**src/rtl/bw_mul_if.sv**
```systemverilog
// Operand/result bundle for the Baugh-Wooley multiplier.
// The master drives the operands and in_valid; the slave returns the registered results.
interface bw_mul_if #(
    parameter int LENGTH = 16
);
    logic                  in_valid;
    logic [LENGTH-1:0]     a;
    logic [LENGTH-1:0]     b;
    logic [LENGTH-1:0]     p;
    logic [2*LENGTH-1:0]   p_full;
    logic                  ovf;
    logic                  out_valid;

    modport master (
        output in_valid, a, b,
        input  p, p_full, ovf, out_valid
    );

    modport slave (
        input  in_valid, a, b,
        output p, p_full, ovf, out_valid
    );
endinterface

```
**src/rtl/bw_mul.sv**
```systemverilog
// Signed fixed-point multiplier: Baugh-Wooley array, rescale by FRAC, saturate to LENGTH bits.
// Latency 1 cycle; one operation per cycle.
// No backpressure: results register whenever in_valid is high and hold otherwise.
module bw_mul #(
    parameter int LENGTH = 16,
    parameter int FRAC   = 8
) (
    input  logic     CLK,
    input  logic     RST,
    bw_mul_if.slave  bus
);
    localparam int W = 2 * LENGTH;
    // Baugh-Wooley correction terms at bit LENGTH and bit 2*LENGTH-1
    localparam logic [W-1:0] BW_CONST = (W'(1) << LENGTH) | (W'(1) << (W - 1));

    logic [W-1:0]        row;
    logic [W-1:0]        cs_s;
    logic [W-1:0]        cs_c;
    logic [W-1:0]        cs_t;
    logic [W-1:0]        prod;
    logic signed [W-1:0] s;
    logic [W-LENGTH:0]   hi;
    logic                sat;
    logic [LENGTH-1:0]   p_nxt;

    // Each partial-product row is folded into a carry-save pair; one carry-propagate add at the end.
    always_comb begin
        cs_s = BW_CONST;
        cs_c = '0;
        cs_t = '0;
        row  = '0;
        for (int j = 0; j < LENGTH; j++) begin
            row = '0;
            for (int i = 0; i < LENGTH; i++) begin
                row[i+j] = (bus.a[i] & bus.b[j]) ^ ((i == LENGTH - 1) != (j == LENGTH - 1));
            end
            cs_t = cs_s ^ cs_c ^ row;
            cs_c = ((cs_s & cs_c) | (cs_s & row) | (cs_c & row)) << 1;
            cs_s = cs_t;
        end
        prod = cs_s + cs_c;
    end

    assign s = $signed(prod) >>> FRAC;

    // s fits in LENGTH bits only when every bit from LENGTH-1 upward matches the sign
    assign hi  = s[W-1:LENGTH-1];
    assign sat = (|hi) & ~(&hi);

    always_comb begin
        p_nxt = s[LENGTH-1:0];
        if (sat) begin
            p_nxt = s[W-1] ? {1'b1, {(LENGTH-1){1'b0}}} : {1'b0, {(LENGTH-1){1'b1}}};
        end
    end

    always_ff @(posedge CLK or posedge RST) begin
        if (RST) begin
            bus.p         <= '0;
            bus.p_full    <= '0;
            bus.ovf       <= 1'b0;
            bus.out_valid <= 1'b0;
        end else begin
            bus.out_valid <= bus.in_valid;
            if (bus.in_valid) begin
                bus.p      <= p_nxt;
                bus.p_full <= prod;
                bus.ovf    <= sat;
            end
        end
    end
endmodule

```
**src/flat_wrapper.sv**
```systemverilog
// flat-port wrapper written by rule: the top's interface ports become plain ports
module bw_mul_flat 
#(
    parameter int LENGTH = 16,
    parameter int FRAC   = 8
)
  (CLK, RST, bus_in_valid, bus_a, bus_b, bus_p, bus_p_full, bus_ovf, bus_out_valid);
  bw_mul_if #(.LENGTH(LENGTH)) bus_i ();
  input  logic CLK;
  input  logic RST;
  input wire logic [$bits(bus_i.in_valid)-1:0] bus_in_valid;
  input wire logic [$bits(bus_i.a)-1:0] bus_a;
  input wire logic [$bits(bus_i.b)-1:0] bus_b;
  output wire logic [$bits(bus_i.p)-1:0] bus_p;
  output wire logic [$bits(bus_i.p_full)-1:0] bus_p_full;
  output wire logic [$bits(bus_i.ovf)-1:0] bus_ovf;
  output wire logic [$bits(bus_i.out_valid)-1:0] bus_out_valid;
  assign bus_i.in_valid = bus_in_valid;
  assign bus_i.a = bus_a;
  assign bus_i.b = bus_b;
  assign bus_p = bus_i.p;
  assign bus_p_full = bus_i.p_full;
  assign bus_ovf = bus_i.ovf;
  assign bus_out_valid = bus_i.out_valid;
  bw_mul #(.LENGTH(LENGTH), .FRAC(FRAC)) u_core (.CLK(CLK), .RST(RST), .bus(bus_i));
endmodule
```
**config.mk**
```make
export PLATFORM = ihp-sg13g2
export DESIGN_NAME = bw_mul_flat
export DESIGN_NICKNAME = d
export VERILOG_FILES = /design/src/rtl/bw_mul_if.sv /design/src/rtl/bw_mul.sv /design/src/flat_wrapper.sv
export SDC_FILE = /design/constraint.sdc
export NUM_CORES = 1
export LEC_CHECK = 0
export BUFFER_PORTS_ARGS = -buffer_cell sg13g2_buf_2
export CELL_PAD_IN_SITES_DETAIL_PLACEMENT = 0
export CELL_PAD_IN_SITES_GLOBAL_PLACEMENT = 1
export CORE_ASPECT_RATIO = 1.75
export CORE_MARGIN = 17
export CORE_UTILIZATION = 43
export CTS_CLUSTER_DIAMETER = 200
export DETAILED_ROUTE_END_ITERATION = 10
export GPL_TIMING_DRIVEN = 0
export PLACE_DENSITY = 0.69
export RECOVER_POWER = 50
export SETUP_SLACK_MARGIN = 0.2
export SLEW_MARGIN = 40
export SYNTH_ARGS = -nofsm -noshare
export SYNTH_HDL_FRONTEND = slang
export SYNTH_SLANG_ARGS = --single-unit
export TNS_END_PERCENT = 100
```
**constraint.sdc**
```tcl
create_clock -name CLK -period 14.5 [get_ports CLK]
set_input_delay 2.9 -clock CLK [delete_from_list [all_inputs] [get_ports CLK]]
set_output_delay 2.9 -clock CLK [all_outputs]
set_load 0.05 [all_outputs]
```
# Word-level counts from Yosys, hierarchy flattened
# Index checks and enable logic that the tools add are counted.
# word_totals
register_bits	50
latchBits	0
ramBits	0
mem_bits_ro	0
in_bits	35
word_cells	397
mem_count	0
# op_classes
add_sub_neg	1
n_mul	0
n_div	0
n_lt_le_gt_ge	0
eq_ne	0
shift	0
n_mux	2
bitwise	388
reduce_logical	2
# ops
operator	count
OR 31 bit	28
bitwise AND 31 bit	16
XOR 32 bit	13
bitwise AND 1 bit	257
XOR 32 x 18 -> 32 bit	2
bitwise AND 31 x 18 -> 31 bit	2
bitwise AND 31 x 19 -> 31 bit	2
bitwise AND 31 x 20 -> 31 bit	2
bitwise AND 31 x 21 -> 31 bit	2
bitwise AND 31 x 22 -> 31 bit	2
bitwise AND 31 x 23 -> 31 bit	2
bitwise AND 31 x 24 -> 31 bit	2
bitwise AND 31 x 25 -> 31 bit	2
bitwise AND 31 x 26 -> 31 bit	2
bitwise AND 31 x 27 -> 31 bit	2
bitwise AND 31 x 28 -> 31 bit	2
bitwise AND 31 x 29 -> 31 bit	2
bitwise AND 31 x 30 -> 31 bit	2
adder 32 bit	1
2-to-1 mux 16 bit	2
XOR 32 x 17 -> 32 bit	1
XOR 32 x 19 -> 32 bit	1
XOR 32 x 20 -> 32 bit	1
XOR 32 x 21 -> 32 bit	1
14 further kinds	44

# Logic depth before layout (Yosys ltp)
# Gate-level depths: netlist of run 1.
# depth
depth_word	50
depth_mapped	55
mapped_depth_nobuf	34

# Worst setup path after synthesis of run 1
# OpenSTA, ideal clock, no wires.
# synth_timing
path_type	in2reg
startpoint	input port bus_b[0]
endpoint	register u_core.bus.p[0] (netlist name)
setup_ns	0.123
arrival_time_ns	8.807
slack_ns	5.570
path_stages	49
n_path_buf	15
path_cell_list	buf_16 > buf_16 > buf_16 > buf_16 > nand3b_1 > a21oi_2 > a221oi_1 > a221oi_1 > xor2_1 > xnor2_1 > buf_1 > mux2_1 > nor4_2 > xor2_1 > a22oi_1 > buf_4 > nor2_2 > or3_1 > (+13 left out) > nand4_1 > xor2_1 > nand3_1 > buf_4 > nand2b_2 > a221oi_1 > a21o_2 > buf_8 > a21o_2 > buf_8 > nand3_1 > xnor2_1 > nor4_2 > mux2_2 > buf_8 > buf_16 > mux2_1 > mux2_1
# synth_between
elab_chain_cells	50
# synth_rtl
item	line	rtl
start, declared	flat_wrapper.sv:13	input wire logic [$bits(bus_i.b)-1:0] bus_b;
bitwise AND 1 bit	bw_mul.sv:35	row[i+j] = (bus.a[i] & bus.b[j]) ^ ((i == LENGTH - 1) != (j == LENGTH - 1));
inverter 1 bit (no source line)	-	
XOR 32 x 17 -> 32 bit or bitwise AND 17 bit (tied branches)	bw_mul.sv:37, bw_mul.sv:38	
bitwise AND 31 bit or bitwise AND 31 x 18 -> 31 bit (tied branches)	bw_mul.sv:38	cs_c = ((cs_s & cs_c) | (cs_s & row) | (cs_c & row)) << 1;
OR 31 bit (2 in series)	bw_mul.sv:38	
bitwise AND 31 bit	bw_mul.sv:38	
OR 31 bit (2 in series)	bw_mul.sv:38	
bitwise AND 31 bit	bw_mul.sv:38	
(+30 left out)	-	
OR 31 bit (2 in series)	bw_mul.sv:38	
bitwise AND 31 bit	bw_mul.sv:38	
OR 31 bit (2 in series)	bw_mul.sv:38	
adder 32 bit (*)	bw_mul.sv:41	prod = cs_s + cs_c;
AND reduction 9 bit	bw_mul.sv:48	assign sat = (|hi) & ~(&hi);
inverter 1 bit	bw_mul.sv:48	
bitwise AND 1 bit	bw_mul.sv:48	
2-to-1 mux 16 bit (*)	bw_mul.sv:52	if (sat) begin
# Every way passes the cells marked *; elsewhere a longest branch is shown, timed or not.
# A chain may end at the register's enable or synchronous reset.

# Worst setup path after layout of run 1
# layout_timing
startpoint	input port bus_b[0]
endpoint	register u_core.bus.p[0] (netlist name)
# layout_between
elab_chain_cells	50
# layout_rtl
item	line
bitwise AND 1 bit	bw_mul.sv:35
inverter 1 bit (no source line)	-
XOR 32 x 17 -> 32 bit or bitwise AND 17 bit (tied branches)	bw_mul.sv:37, bw_mul.sv:38
bitwise AND 31 bit or bitwise AND 31 x 18 -> 31 bit (tied branches)	bw_mul.sv:38
OR 31 bit (2 in series)	bw_mul.sv:38
bitwise AND 31 bit	bw_mul.sv:38
OR 31 bit (2 in series)	bw_mul.sv:38
bitwise AND 31 bit	bw_mul.sv:38
(+30 left out)	-
OR 31 bit (2 in series)	bw_mul.sv:38
bitwise AND 31 bit	bw_mul.sv:38
OR 31 bit (2 in series)	bw_mul.sv:38
adder 32 bit (*)	bw_mul.sv:41
AND reduction 9 bit	bw_mul.sv:48
inverter 1 bit	bw_mul.sv:48
bitwise AND 1 bit	bw_mul.sv:48
2-to-1 mux 16 bit (*)	bw_mul.sv:52
# Marked as above.

==> out/results.tsv, run 1 <==
metric	value	unit
# rows	104	
CP peak stage delay	290	ps
remaining routing DRC violations	0	
placed insts	3726	
die footprint	0.112	mm2
fin util	45.9	%
cell taking the most area after synthesis	mux2_1	
final worst path period share	79.7	%
Fin Setup TNS	0	ps
mapped cell area	0.0384	mm2
CTS sink cnt	49	
gr ovfl total	0	
PwrDens	117	mW/mm2
clk root buf	buf_16	
Syn Nets	3505	
Leakage	3130	nW
vias in the first global route	24500	
maximum root-to-sink buffer count	2	
max-fanout violation count	0	
Core Area	0.0887	mm2
initial antenna violation count	0	
die height	429	um
sequential fraction of the synthesis area	6.25	%
Total GRT Usage	14.2	%
Syn-to-layout area delta	6.02	%
commonest cells after routing, fill and taps aside	508 x buf_1, 404 x nand2_1, 305 x nor2_1	
skew final	0	ps
RSZ-0062 raised after global routing	no	
worst path required time	14540	ps
peak fanout along the critical path	8	
cells after synthesis	3470	
WL/cell	33.4	um
Setup CP Type	in2reg	
library cells used by synthesis	41	
Final setup viols	0	
top-area cell type share of the netlist area	8.08	%
DRT Pass-1 Iters	5	
footprint of the multi-input gates	0.0308	mm2
Design Power	4.78	mW
Startpoint Class	input pin	
Yosys warning count	1	
Reg clk slew, reported paths	30	ps
DRT Wirelength	125000	um
Post-Layout Cell Count	3742	
Buffers on Ports	56	
postcts setup bufs	0	
H-Tree Level Count	3	
Worst-Margin Slew	503	ps
Syn Area/Cell	11.1	um2
Starting DRT DRC Count	2583	
max-cap violations	0	
most common cell after layout, fill and taps aside	buf_1	
CTS buffer count	9	
outcome	completed	
diode count	0	
DR vias	27500	
dpl ws	2910	ps
Final nets	3772	
Fillers	5879	
hpwl dp	110000	um
Worst-Skew Late Latency	170	ps
post-CTS sizing	0	
largest net degree at the start of global routing	9	
n_taps	0	
sequential cell area	0.00240	mm2
Most common cell on crit path	buf_1	
flop and latch count out of synthesis	49	
max-slew violations	0	
largest cells by area after synthesis	mux2_1 8.1%, nand2_1 7.6%, xnor2_1 7.2%, dfrbpq_1 6.2%, nor2_1 5.8%	
routability cong.	0.509	
crit path time final	11550	ps
Min-Delay Path Class	reg2reg	
Critical Path Sink Type	flop	
Hold Vio Cnt, Final	0	
first-pass GRT wire length	181000	um
initial core utilization	43.3	%
fmax	86.5	MHz
Worst Path Arrival	11600	ps
vias per cell	7.36	
max_slew headroom	79.9	%
fraction of layout cells with a size suffix above 1	8.20	%
final antenna-violating net count	0	
CTS tree	built	
CTS Hold Buffers Added	0	
die width	260	um
Peak VDD IR	0.00341	V
CP max stage cell	xor2_1	
post-route setup slack	2950	ps
# IOs	85	
==> per-layer routing <==
layer / vias up / GRT usage (%) / routed length [um]
Metal1: 12800 / - / -
Metal5: - / 0 / 52
Metal2: 13000 / 40.8 / 65900
Metal3: 1774 / 15.3 / 38900
Metal4: 14 / 4.12 / 20000
==> cell type report <==
cell class	count	share of cell area (%)
clock buffer	9	1.00
buffer	475	12.1
clock inverter	7	0.0936
multi-input combinational	2892	75.6
inverter	54	0.753
sequential	49	5.89
timing repair buffer	256	4.58
==> registers in the layout, indices dropped and copies added, names as in the netlist <==
| name | flops |
|---|---|
| u_core.bus.p_full | 31 |
| u_core.bus.out_valid | 1 |
| u_core.bus.ovf | 1 |
| u_core.bus.p | 16 |
==> stage by stage <==
stage / instance area [um2] / hold WS, ps
after floorplan: 38400 / 416
after global placement: 38900 / 279
final: 40700 / 285
after detailed placement: 40400 / 283
after CTS: 40800 / 291
after global routing: 40700 / 307
==> synthesized netlist by cell type, drive strengths merged <==
master / instances
buf: 475
nand2: 416
nor2: 315
o21ai: 229
a21oi: 221
xnor2: 191
nand3: 177
mux2: 173
nor3: 132
a21o: 108
nand4: 107
a221oi: 103
and2: 102
nor4: 86
xor2: 80
a22oi: 69
nand2b: 60
inv: 54
or2: 54
or3: 54
and3: 49
and4: 49
dfrbpq: 49
nand3b: 48
nor2b: 35
or4: 34
==> report_power, final <==
group	internal, mW	switching (mW)
Sequential	0.320	0.0184
Clock	0.0917	0.0472
Combinational	1.80	2.50
==> worst max-delay path, delay by kind of cell <==
family	cells	cell delay, ps
buf+inv	22	3160
mux	4	630
xor+xnor	6	1250
compound gates	7	1270
simple gates	17	2320
==> worst paths after layout <==
check | from | cells past startpoint | slack, ps | to
max | bus_b[0] | 56 | 2950 | u_core.bus.p[0]
min | u_core.bus.p_full[23] | 2 | 290 | u_core.bus.p_full[23]
max reg2reg | u_core.bus.p_full[29] | 2 | 14070 | u_core.bus.p_full[29]
min reg2reg | u_core.bus.p_full[23] | 2 | 290 | u_core.bus.p_full[23]
max in group asynchronous | RST | 5 | 10770 | u_core.bus.p_full[5]
min in group asynchronous | RST | 3 | 3160 | u_core.bus.p_full[9]
==> cell families after synthesis <==
group           Yosys count  share of synthesized area (%)
simple gates           1718                           41.5
buf+inv                 529                           13.6
flops                    49                           6.25
mux                     173                           8.18
xor+xnor                271                           10.2
compound gates          730                           20.2
Note: power is estimated with default switching activity, not from simulation.
==> inputs of run 2 (changes only) <==
--- a/config.mk
+++ b/config.mk
@@ -14,7 +14,7 @@
 export CTS_CLUSTER_DIAMETER = 200
 export DETAILED_ROUTE_END_ITERATION = 10
 export GPL_TIMING_DRIVEN = 0
-export PLACE_DENSITY = 0.69
+export PLACE_DENSITY = 0.72
 export RECOVER_POWER = 50
 export SETUP_SLACK_MARGIN = 0.2
 export SLEW_MARGIN = 40
==> constraint.sdc (replaced) <==
create_clock -name CLK -period 10.11 [get_ports CLK]
set_input_delay 2.022 -clock CLK [delete_from_list [all_inputs] [get_ports CLK]]
set_output_delay 2.022 -clock CLK [all_outputs]
set_load 0.05 [all_outputs]
==> out/results.tsv, run 2 (synthesis results as in run 1) <==
metric	value	unit	change
max-cap violations	0		unchanged
Startpoint Class	input pin		
Setup CP Type	in2reg		
Final nets	3829		+1.5%
outcome	completed		
vias in the first global route	24200		-1.2%
largest registers	u_core.bus.p_full x31, u_core.bus.p x16		
Fillers	5838		-0.70%
crit path time final	9480	ps	
DR top layer	Metal5		
diode count	0		unchanged
maximum root-to-sink buffer count	2		unchanged
WHS	289	ps	+3.94 ps
DRT Pass-1 Iters	5		unchanged
remaining routing DRC violations	0		unchanged
die width	260	um	unchanged
Buffers on Ports	56		unchanged
CP max stage cell	a221oi_1		
CTS buffer count	9		unchanged
Metal4 wire len	20000	um	about the same
Peak VDD IR	0.00560	V	+64%
first-pass GRT wire length	178000	um	-1.9%
CTS sink cnt	49		unchanged
n_taps	0		unchanged
Hold Crit Start	u_core.bus.ovf		
wl on Metal2	65000	um	-1.4%
initial core utilization	43.3	%	unchanged
PwrDens	172	mW/mm2	+47%
# rows	104		unchanged
routability cong.	0.508		-0.24%
clk root buf	buf_16		
Worst-Skew Late Latency	170	ps	about the same
Core Area	0.0887	mm2	unchanged
Worst Hold End	u_core.bus.ovf		
final worst path period share	93.8	%	
die height	429	um	unchanged
CTS tree	built		
vias per cell	7.27		-1.2%
Buf/Inv on CP	20		-9.1%
max-slew violations	0		unchanged
die footprint	0.112	mm2	unchanged
Final setup viols	0		unchanged
Worst-Margin Slew	533	ps	+30.1 ps
H-Tree Level Count	3		unchanged
RR Endpoint	u_core.bus.p_full[17]		
max_slew headroom	78.7	%	-1.2 points
Largest register FFs	31		unchanged
Stages on worst setup path	53		-5.4%
Worst Path Arrival	9530	ps	-2070 ps
family with the most delay on the worst path	buffers and inverters		
largest net degree at the start of global routing	9		unchanged
WL/cell	32.3	um	-3.1%
fraction of layout cells with a size suffix above 1	9.37	%	+1.2 points
Most common cell on crit path	buf_2		
Reg clk slew, reported paths	20	ps	about the same
worst path required time	10160	ps	-4380 ps
Syn-to-layout area delta	7.78	%	
Min-Delay Path Class	reg2reg		
CTS Hold Buffers Added	0		unchanged
hpwl dp	108000	um	-2.1%
placed cell areas	0.0404	mm2	unchanged
final antenna-violating net count	0		unchanged
reg2reg path depth	1		-1
fmax	105	MHz	
gr ovfl total	0		unchanged
# IOs	85		unchanged
Fin Setup TNS	0	ps	unchanged
Leakage	3090	nW	-1.1%
skew final	0	ps	unchanged
Hold Vio Cnt, Final	0		unchanged
DRT Wirelength	123000	um	-1.6%
R2R setup slack	9680	ps	-4390 ps
Min-Delay Path Depth	2		unchanged
largest register by flop count	u_core.bus.p_full		
max-fanout violation count	0		unchanged
DR WL Metal3	37800	um	-2.8%
peak fanout along the critical path	8		unchanged
Starting DRT DRC Count	2495		-3.4%
RSZ-0062 raised after global routing	no		
initial antenna violation count	1		+1
DR vias	27600		+0.32%
most common cell after layout, fill and taps aside	buf_1		
Critical Path Sink Type	flop		
Crit Reg-Reg Startpoint	u_core.bus.p_full[17]		
Total GRT Usage	13.9	%	-0.30 points
fin util	46.7	%	+0.76 points
commonest cells after routing, fill and taps aside	523 x buf_1, 404 x nand2_1, 304 x nor2_1		
Finished Cell Area	0.0414	mm2	+1.7%
Worst Setup SP	bus_b[2]		
CP peak stage delay	260	ps	-30 ps
-- run 2: repair_timing --
item                                    4_1_cts  5_1_grt
endpoints found under the setup margin       17       17
pin swaps                                    13       36
setup buffers                                19       38
gates resized for setup                       8       25
-- run 2: how the worst max path moves through the flow --
| stage | to | slack, ps |
|---|---|---|
| floorplan | u_core.bus.p[0] | 2060 |
| CTS | u_core.bus.p[2] | 250 |
| finish | u_core.bus.p[2] | 630 |
| detailed placement | u_core.bus.p[2] | -620 |
| global route | u_core.bus.p[0] | 190 |
| global placement | u_core.bus.p[1] | 800 |
-- run 2: metal layers --
layer | track usage [%] | vias to the layer above
Metal4 | 4.49 | 14
Metal1 | - | 12900
Metal2 | 39.9 | 13000
Metal5 | 0 | -
Metal3 | 14.7 | 1699
-- run 2: power by group --
part | switching (mW) | internal, mW
Sequential | 0.0272 | 0.459
Combinational | 3.62 | 2.80
Clock | 0.0667 | 0.132
-- run 2: metrics by stage --
stage                     instances  worst slack, ps  power [mW]
after global placement         3526              805        6.42
after CTS                      3761              251        7.00
final                          3799              626        7.11
after detailed placement       3726             -618        6.58
after global routing           3799              193        7.67
after floorplan                3470             2060        5.16
-- run 2: cell type report --
type | instances | area (um2) | share of cell area, %
Sequential cell | 49 | 2400 | 5.80
Buffer | 475 | 4940 | 11.9
Clock inverter | 7 | 38.1 | 0.0920
Timing Repair Buffer | 313 | 2480 | 6.00
Clock buffer | 9 | 408 | 0.986
Inverter | 54 | 308 | 0.745
Multi-Input combinational cell | 2892 | 30800 | 74.4
==> inputs of run 3 (changes only) <==
--- a/config.mk
+++ b/config.mk
@@ -8,7 +8,7 @@
 export BUFFER_PORTS_ARGS = -buffer_cell sg13g2_buf_2
 export CELL_PAD_IN_SITES_DETAIL_PLACEMENT = 0
 export CELL_PAD_IN_SITES_GLOBAL_PLACEMENT = 1
-export CORE_ASPECT_RATIO = 1.75
+export CORE_ASPECT_RATIO = 1.4
 export CORE_MARGIN = 17
 export CORE_UTILIZATION = 43
 export CTS_CLUSTER_DIAMETER = 200
==> out/results.tsv, run 3 (synthesis results as in run 1) <==
metric	value	unit	change
die footprint	0.111	mm2	-0.46%
# IOs	85		unchanged
max-cap violations	0		unchanged
initial antenna violation count	0		-1
die width	287	um	+10%
RR Endpoint	u_core.bus.p[15]		
# rows	93		-11%
CP peak stage delay	290	ps	+30 ps
peak fanout along the critical path	8		unchanged
Worst-Skew Late Latency	160	ps	about the same
hpwl dp	102000	um	-5.5%
initial core utilization	43.4	%	+0.049 points
DRT Wirelength	117000	um	-4.9%
Setup CP Type	in2reg		
largest register by flop count	u_core.bus.p_full		
diode count	0		unchanged
WL/cell	30.8	um	-4.6%
CTS buffer count	9		unchanged
Starting DRT DRC Count	2316		-7.2%
CTS Hold Buffers Added	0		unchanged
crit path time final	9450	ps	-29.4 ps
routability cong.	0.487		-4.0%
clk root buf	buf_16		
footprint of the multi-input gates	0.0308	mm2	about the same
final antenna-violating net count	0		unchanged
dpl ws	-601	ps	+16.9 ps
Crit Reg-Reg Startpoint	u_core.bus.p[15]		
Finished Cell Area	0.0413	mm2	-0.30%
fraction of layout cells with a size suffix above 1	9.55	%	+0.18 points
H-Tree Level Count	3		unchanged
Buffers on Ports	56		unchanged
Fillers	5834		-0.069%
max-fanout violation count	0		unchanged
Startpoint Class	input pin		
max_slew headroom	81.3	%	+2.6 points
remaining routing DRC violations	0		unchanged
gr ovfl total	0		unchanged
RSZ-0062 raised after global routing	no		
Worst Setup SP	bus_b[2]		
placed cell areas	0.0404	mm2	unchanged
Syn-to-layout area delta	7.45	%	
Worst setup endpoint	u_core.bus.p[3]		
Final setup viols	0		unchanged
most common cell after layout, fill and taps aside	buf_1		
final worst path period share	93.5	%	-0.29 points
DR vias	27200		-1.5%
CP max stage cell	o21ai_1		
Critical Path Sink Type	flop		
Buf/Inv on CP	19		-5.0%
Final nets	3821		-0.21%
n_taps	0		unchanged
R2R setup slack	9670	ps	about the same
CTS sink cnt	49		unchanged
largest registers	u_core.bus.p_full x31, u_core.bus.p x16		
Min-Delay Path Class	reg2reg		
skew final	0	ps	unchanged
vias per cell	7.18		-1.3%
Reg clk slew, reported paths	20	ps	about the same
maximum root-to-sink buffer count	2		unchanged
die height	388	um	-9.7%
Worst-Margin Slew	469	ps	-64.0 ps
family with the most delay on the worst path	buffers and inverters		
Hold Vio Cnt, Final	0		unchanged
Worst Path Arrival	9500	ps	-30 ps
sequential cell area	0.00240	mm2	unchanged
Core Area	0.0886	mm2	-0.11%
outcome	completed		
first-pass GRT wire length	173000	um	-2.6%
largest net degree at the start of global routing	9		unchanged
Stages on worst setup path	52		-1.9%
Total GRT Usage	13.3	%	-0.60 points
post-route setup slack	656	ps	+29.4 ps
fmax	106	MHz	+0.31%
worst path required time	10150	ps	about the same
Largest register FFs	31		unchanged
WHS	284	ps	-5.43 ps
DRT Pass-1 Iters	5		unchanged
CTS tree	built		
reg2reg path depth	2		+1
max-slew violations	0		unchanged
Most common cell on crit path	buf_2		
commonest cells after routing, fill and taps aside	511 x buf_1, 401 x nand2_1, 305 x nor2_1		
vias in the first global route	24600		+1.9%
-- run 3: changes by cell type in the layout (fill, tap and decap cells not counted), sizes merged --
| cell | before | now |
|---|---|---|
| buf | 797 | 789 |
-- run 3: per-layer routing --
layer	global-route usage, %	wire length (um)
Metal2	36.4	62000
Metal3	16.9	41600
Metal4	2.10	13300
Metal5	0	59
-- run 3: worst min-delay path by stage --
stage | cells after the start | start | to | slack [ps]
finish | 2 | u_core.bus.ovf | u_core.bus.ovf | 280
global route | 2 | u_core.bus.p_full[23] | u_core.bus.p_full[23] | 300
CTS | 2 | u_core.bus.ovf | u_core.bus.ovf | 290
detailed placement | 2 | u_core.bus.ovf | u_core.bus.ovf | 280
global placement | 2 | u_core.bus.p_full[23] | u_core.bus.p_full[23] | 280
floorplan | 2 | u_core.bus.p_full[0] | u_core.bus.p_full[0] | 420
-- run 3: stage by stage --
step	TNS, ps	instances	utilization [%]
2_1_floorplan	0	3470	-
3_3_place_gp	0	3526	43.9
3_5_place_dp	-6680	3726	45.6
4_1_cts	0	3747	46.1
5_1_grt	0	3791	46.6
6_report	0	3791	46.6
-- run 3: worst min-delay path, stage by stage (launching register included) --
cell and delay [ps]:
dfrbpq_1 170, nand2_1 40, o21ai_1 40
-- run 3: final cells by class --
cell class              count  share of cell area, %
flip-flops and latches     49                   5.82
clock buffers               9                  0.989
plain buffers             475                   12.0
multi-input cells        2892                   74.7
inverters                  54                  0.747
clock inverters             7                 0.0923
repair buffers            305                   5.73
-- run 3: what timing repair did --
item                       in CTS  in global routing
cloned                          0                  0
resized for setup               7                 37
setup endpoints to repair      17                 17
pin swaps                       4                 43
setup buffers                   5                 44
Power of run 3 is not shown: default switching activity piles up to over one toggle a cycle in this logic, so the estimate is an artifact.
